## src/rtl/fetch_queue.sv

```systemverilog
// fetch_queue: instruction fetch front-end feeding the IF/ID register.
// Owns the fetch PC and issues one outstanding request at a time to a
// variable-latency instruction memory. Returned words are queued with their
// PCs and handed to decode over a valid/ready handshake. Jump redirects
// flush the queue and squash an in-flight fetch. Halt is sticky until reset.
module fetch_queue #(
  parameter int                    PC_WIDTH    = 15,
  parameter int                    INSTR_WIDTH = 16,
  parameter int                    DEPTH       = 4,
  parameter logic [PC_WIDTH-1:0]   RESET_PC    = '0
) (
  input  logic                          clk,
  input  logic                          reset,
  input  logic                          redirect,
  input  logic [PC_WIDTH-1:0]           redirect_pc,
  input  logic                          halt,
  output logic                          imem_req,
  output logic [PC_WIDTH-1:0]           imem_addr,
  input  logic                          imem_ack,
  input  logic [INSTR_WIDTH-1:0]        imem_rdata,
  output logic                          id_valid,
  input  logic                          id_ready,
  output logic [INSTR_WIDTH-1:0]        id_instr,
  output logic [PC_WIDTH-1:0]           id_pc,
  output logic [$clog2(DEPTH+1)-1:0]    count,
  output logic                          halted
);

  localparam int CW = $clog2(DEPTH + 1);
  localparam int PW = $clog2(DEPTH);

  typedef enum logic [1:0] {
    ST_IDLE,   // nothing outstanding
    ST_WAIT,   // request outstanding, its ack will be pushed
    ST_DRAIN,  // request outstanding but squashed, its ack is dropped
    ST_HALT    // halt latched, nothing outstanding
  } state_t;

  state_t                 state_reg, state_next;
  logic [PC_WIDTH-1:0]    fetch_pc_reg, fetch_pc_next;
  logic                   halt_latch_reg, halt_latch_next;
  logic [PW-1:0]          rd_ptr_reg, wr_ptr_reg;
  logic [CW-1:0]          count_reg;

  logic [PC_WIDTH-1:0]    pc_mem    [DEPTH];
  logic [INSTR_WIDTH-1:0] instr_mem [DEPTH];

  logic redirect_eff;
  logic fifo_full;
  logic fifo_empty;
  logic issue;
  logic push;
  logic pop;
  logic go_halt;

  // Redirect is meaningless once halted; everything else treats it as top priority.
  assign redirect_eff    = redirect & (state_reg != ST_HALT);
  assign fifo_full       = (count_reg == CW'(DEPTH));
  assign fifo_empty      = (count_reg == '0);
  assign halt_latch_next = halt_latch_reg | halt;
  assign go_halt         = halt_latch_next;

  // Only issue from IDLE, with room for the answer and no halt/redirect in play.
  // Since at most one request is outstanding, a push never finds the FIFO full.
  assign issue = (state_reg == ST_IDLE) & ~fifo_full & ~halt_latch_reg & ~halt & ~redirect;
  assign push  = (state_reg == ST_WAIT) & imem_ack & ~redirect_eff;
  assign pop   = ~fifo_empty & id_ready & ~redirect_eff;

  assign imem_req  = issue & ~reset;
  assign imem_addr = fetch_pc_reg;
  assign id_valid  = ~fifo_empty;
  assign id_instr  = fifo_empty ? '0 : instr_mem[rd_ptr_reg];
  assign id_pc     = fifo_empty ? '0 : pc_mem[rd_ptr_reg];
  assign count     = count_reg;
  assign halted    = (state_reg == ST_HALT);

  // Next-state and next fetch PC.
  always_comb begin
    state_next    = state_reg;
    fetch_pc_next = fetch_pc_reg;
    case (state_reg)
      ST_IDLE: begin
        if (redirect) begin
          fetch_pc_next = redirect_pc;
        end
        if (go_halt) begin
          state_next = ST_HALT;
        end else if (issue) begin
          state_next = ST_WAIT;
        end
      end
      ST_WAIT: begin
        if (redirect) begin
          fetch_pc_next = redirect_pc;
          // An ack in the redirect cycle is simply dropped; otherwise wait it out.
          if (imem_ack) begin
            state_next = go_halt ? ST_HALT : ST_IDLE;
          end else begin
            state_next = ST_DRAIN;
          end
        end else if (imem_ack) begin
          fetch_pc_next = fetch_pc_reg + PC_WIDTH'(1);
          state_next    = go_halt ? ST_HALT : ST_IDLE;
        end
      end
      ST_DRAIN: begin
        if (redirect) begin
          fetch_pc_next = redirect_pc;
        end
        // The squashed request's ack ends the drain even if a new redirect arrives.
        if (imem_ack) begin
          state_next = go_halt ? ST_HALT : ST_IDLE;
        end
      end
      ST_HALT: begin
        state_next = ST_HALT;
      end
      default: begin
        state_next = ST_IDLE;
      end
    endcase
  end

  // Control state: FSM, fetch PC and the sticky halt latch.
  always_ff @(posedge clk or posedge reset) begin
    if (reset) begin
      state_reg      <= ST_IDLE;
      fetch_pc_reg   <= RESET_PC;
      halt_latch_reg <= 1'b0;
    end else begin
      state_reg      <= state_next;
      fetch_pc_reg   <= fetch_pc_next;
      halt_latch_reg <= halt_latch_next;
    end
  end

  // FIFO pointers and occupancy; a redirect empties the queue outright.
  always_ff @(posedge clk or posedge reset) begin
    if (reset) begin
      rd_ptr_reg <= '0;
      wr_ptr_reg <= '0;
      count_reg  <= '0;
    end else if (redirect_eff) begin
      rd_ptr_reg <= '0;
      wr_ptr_reg <= '0;
      count_reg  <= '0;
    end else begin
      if (push) begin
        wr_ptr_reg <= wr_ptr_reg + PW'(1);
      end
      if (pop) begin
        rd_ptr_reg <= rd_ptr_reg + PW'(1);
      end
      count_reg <= count_reg + CW'(push) - CW'(pop);
    end
  end

  // FIFO storage; contents are qualified by count, so no reset is needed.
  always_ff @(posedge clk) begin
    if (push) begin
      pc_mem[wr_ptr_reg]    <= fetch_pc_reg;
      instr_mem[wr_ptr_reg] <= imem_rdata;
    end
  end

endmodule

```

## config.mk

```make
export PLATFORM = ihp-sg13g2
export DESIGN_NAME = fetch_queue
export DESIGN_NICKNAME = d
export VERILOG_FILES = /design/src/rtl/fetch_queue.sv
export SDC_FILE = /design/constraint.sdc
export NUM_CORES = 1
export LEC_CHECK = 0
export ABC_AREA = 0
export BUFFER_PORTS_ARGS = -buffer_cell sg13g2_buf_2
export CAP_MARGIN = 20
export CORE_UTILIZATION = 57
export DETAILED_ROUTE_END_ITERATION = 7
export GPL_ROUTABILITY_DRIVEN = 1
export PLACE_DENSITY = 0.92
export SLEW_MARGIN = 20
export SYNTH_ARGS = -nofsm -noshare
export SYNTH_HDL_FRONTEND = slang
export SYNTH_SLANG_ARGS = --single-unit
export TNS_END_PERCENT = 10
```

## constraint.sdc

```tcl
create_clock -name clk -period 1.53 [get_ports clk]
set_input_delay 0.0765 -clock clk [delete_from_list [all_inputs] [get_ports clk]]
set_output_delay 0.0765 -clock clk [all_outputs]
set_load 0.02 [all_outputs]
```

==> metrics.cfg <==
[layout]
area_delta_synth_final_pct = 27.3
regMostFlops = instr_mem
instances_no_fill = 872
postLayoutCoreUtil_pct = 73.6
antenna_cells = 0
largest_reg_flops = 64
final_nets = 900
stdcell_area_um2 = 17000
drive_gt1_share_pct = 19.0

[min_path]
holdPathStages = 4
holdCritStartpoint = redirect
hold_path_class = in2reg
min_to = count[1]

[logic_synthesis]
netlist_top_cells_area = dfrbpq_1 55%, mux2_1 17%, mux4_1 8.9%, and2_1 2.6%, o21ai_1 1.4%
ys_warn_count = 1
synth.top_cell.area_share_pct = 54.7
netlist_instances = 559
syn_area_um2 = 13300
synth_ff_type = dfrbpq_1
synth_seq_cells = 149
yosysSeqAreaShare_pct = 54.7
yosysTopAreaCell = dfrbpq_1
synth.distinct_cells = 35
syn_area_per_cell_um2 = 23.9
synth_commonest_cells = 149 x dfrbpq_1, 125 x mux2_1, 38 x and2_1, 31 x mux4_1, 23 x buf_1
synth_most_common_cell = dfrbpq_1

[placement]
gp_congestion = 0.510
dp_hpwl_um = 18800
io_buffers = 88
postPlaceCellArea_um2 = 14800
dp_slack_ns = 0.154
placed_cells = 777

[critical_path]
worstPathCellList = buf_1, mux4_1, and2_1, buf_2
worst_setup_path_end_kind = primary output
worstPathArrival_ns = 1.39
crit_required_ns = 1.45
crit_path_top_delay_cell = dfrbpq_1
cp_max_fo = 8
crit_path_max_incr_delay_ns = 0.32
reg2reg_to = instr_mem[2][2]
rrSetupSlack_ns = 0.13
r2r_start = state_reg[1]
critical_path_class = reg2out
r2r_cells = 6
start_kind = register

[cts]
cts_buffer_depth = 3
cts_setup_buffers = 0
clockRootBuffer = buf_8
clk_pin_slew_ns = 0.03
cts.sinks = 149
htree_levels = 5
clkLatencyLatePin_ns = 0.37
cts_inserted_buffers = 49
cts_tree = done

[detailed_routing]
first_pass_iters = 4
drcViolationCount = 0
wirelength_um = 26900
antenna_violating_nets_post_route = 0
vias_per_cell = 6.21
vias = 5419
avgRoutedWirePerCell_um = 30.8
first_iter_violations = 404

[global_routing]
antenna_found_initial = 0
grt-ovfl-total = 0
grt_max_degree = 17
grt_pass1_vias = 5730
grt_usage_pct = 10.2
grt_first_pass_wirelength_um = 41900

[status]
status = complete, but fails checks
violations = fanout limit

[timing]
fin_setup_tns_ns = 0
setup_slack_ns = 0.0645
fmaxAchievable_ghz = 0.682
clock_skew_ns = 0.00942
min_period_ns = 1.47
drv_fanout = 1
slew_headroom_pct = 80.5
setup_viol = 0
tightest_slew_ns = 0.489
fin_crit_sh_pct = 95.8
hold_viol_final = 0
finalMaxSlewViolations = 0
rsz0062_at_grt = true
whs_ns = 0.0268

[pwr]
vdd_drop_max_uv = 5470
leakagePower_nw = 534
power_density_nw_per_um2 = 723
power_mw = 12.3

[die]
n_tap_cell = 0
rows = 40
io_pins = 89
dieArea_um2 = 35300
fp.dieH_um = 188
die_w_um = 188
start_util_pct = 57.8
fp.coreArea_um2 = 23100

[run]
drv_cap = 0

## power by group
part | switching [mW] | total [mW] | internal, mW
registers | 0.205 | 5.70 | 5.50
clock network | 1.39 | 4.51 | 3.12
logic | 0.867 | 2.08 | 1.21
## layout make-up
class / count / area [µm²]
Sequential cell: 149 / 7300
Fill cell: 846 / 6090
Multi-Input combinational cell: 332 / 5180
Timing Repair Buffer: 187 / 1940
Clock buffer: 49 / 1500
Tie cell: 124 / 900
Inverter: 20 / 109
Clock inverter: 11 / 59.9
## layout by cell type, fill, tap and decap left out, types with 6 or more instances in the layout
cell type and count:
dfrbpq_1 149, mux2_1 125, tiehi 124, buf_2 105, buf_1 41, and2_1 38, buf_8 36, dlygate4sd3_1 35
inv_1 31, mux4_1 31, o21ai_1 21, buf_16 16, nor2_1 14, nand3_1 14, nor3_1 13, nor4_1 11
nand2_1 10, a22oi_1 10, a21o_1 7, nand4_1 6, a21oi_1 6
## worst max-delay path, delay by kind of cell, from the launching register on
kind / cells / cell delay (ns)
buffers and inverters: 2 / 0.40
DFF: 1 / 0.32
muxes: 1 / 0.19
and+or+nand+nor: 1 / 0.12
## layer usage
layer / wire length, µm / track usage (%) / share of wire (%)
Metal2: 14700 / 27.5 / 55
Metal3: 11000 / 14.7 / 41
Metal4: 1170 / 0.327 / 4.3
Metal5: 51 / 0 / 0.19
## repair_timing
action | CTS | global route
hold buffers | 35 | 0
hold endpoints to repair | 83 | 0
setup endpoints to repair | 10 | 23
gates resized for setup | 2 | 6
## kinds of logic (layout without fill, tap and decap cells)
kind of cell / count (synthesis) / in the layout / share of synthesized area [%]
AO/OA/AOI/OAI: 48 / 48 / 3.75
XOR/XNOR: 3 / 3 / 0.326
buffers and inverters: 77 / 267 / 6.45
flip-flops: 149 / 149 / 54.7
multiplexers: 156 / 156 / 25.9
other: 1 / 124 / 0.0544
AND/OR/NAND/NOR: 125 / 125 / 8.87
## worst max path at each step
stage / from / to / slack [ns] / cells past startpoint
global route: rd_ptr_reg[1] / id_pc[5] / -0.01 / 4
global placement: imem_addr[6] / imem_addr[11] / 0.22 / 5
CTS: rd_ptr_reg[0] / id_instr[4] / 0.02 / 5
finish: rd_ptr_reg[1] / id_pc[5] / 0.06 / 4
detailed placement: imem_addr[6] / imem_addr[11] / 0.15 / 5
floorplan: state_reg[1] / pc_mem[0][6] / 0.38 / 6
Power figures use the tool's default switching activity.
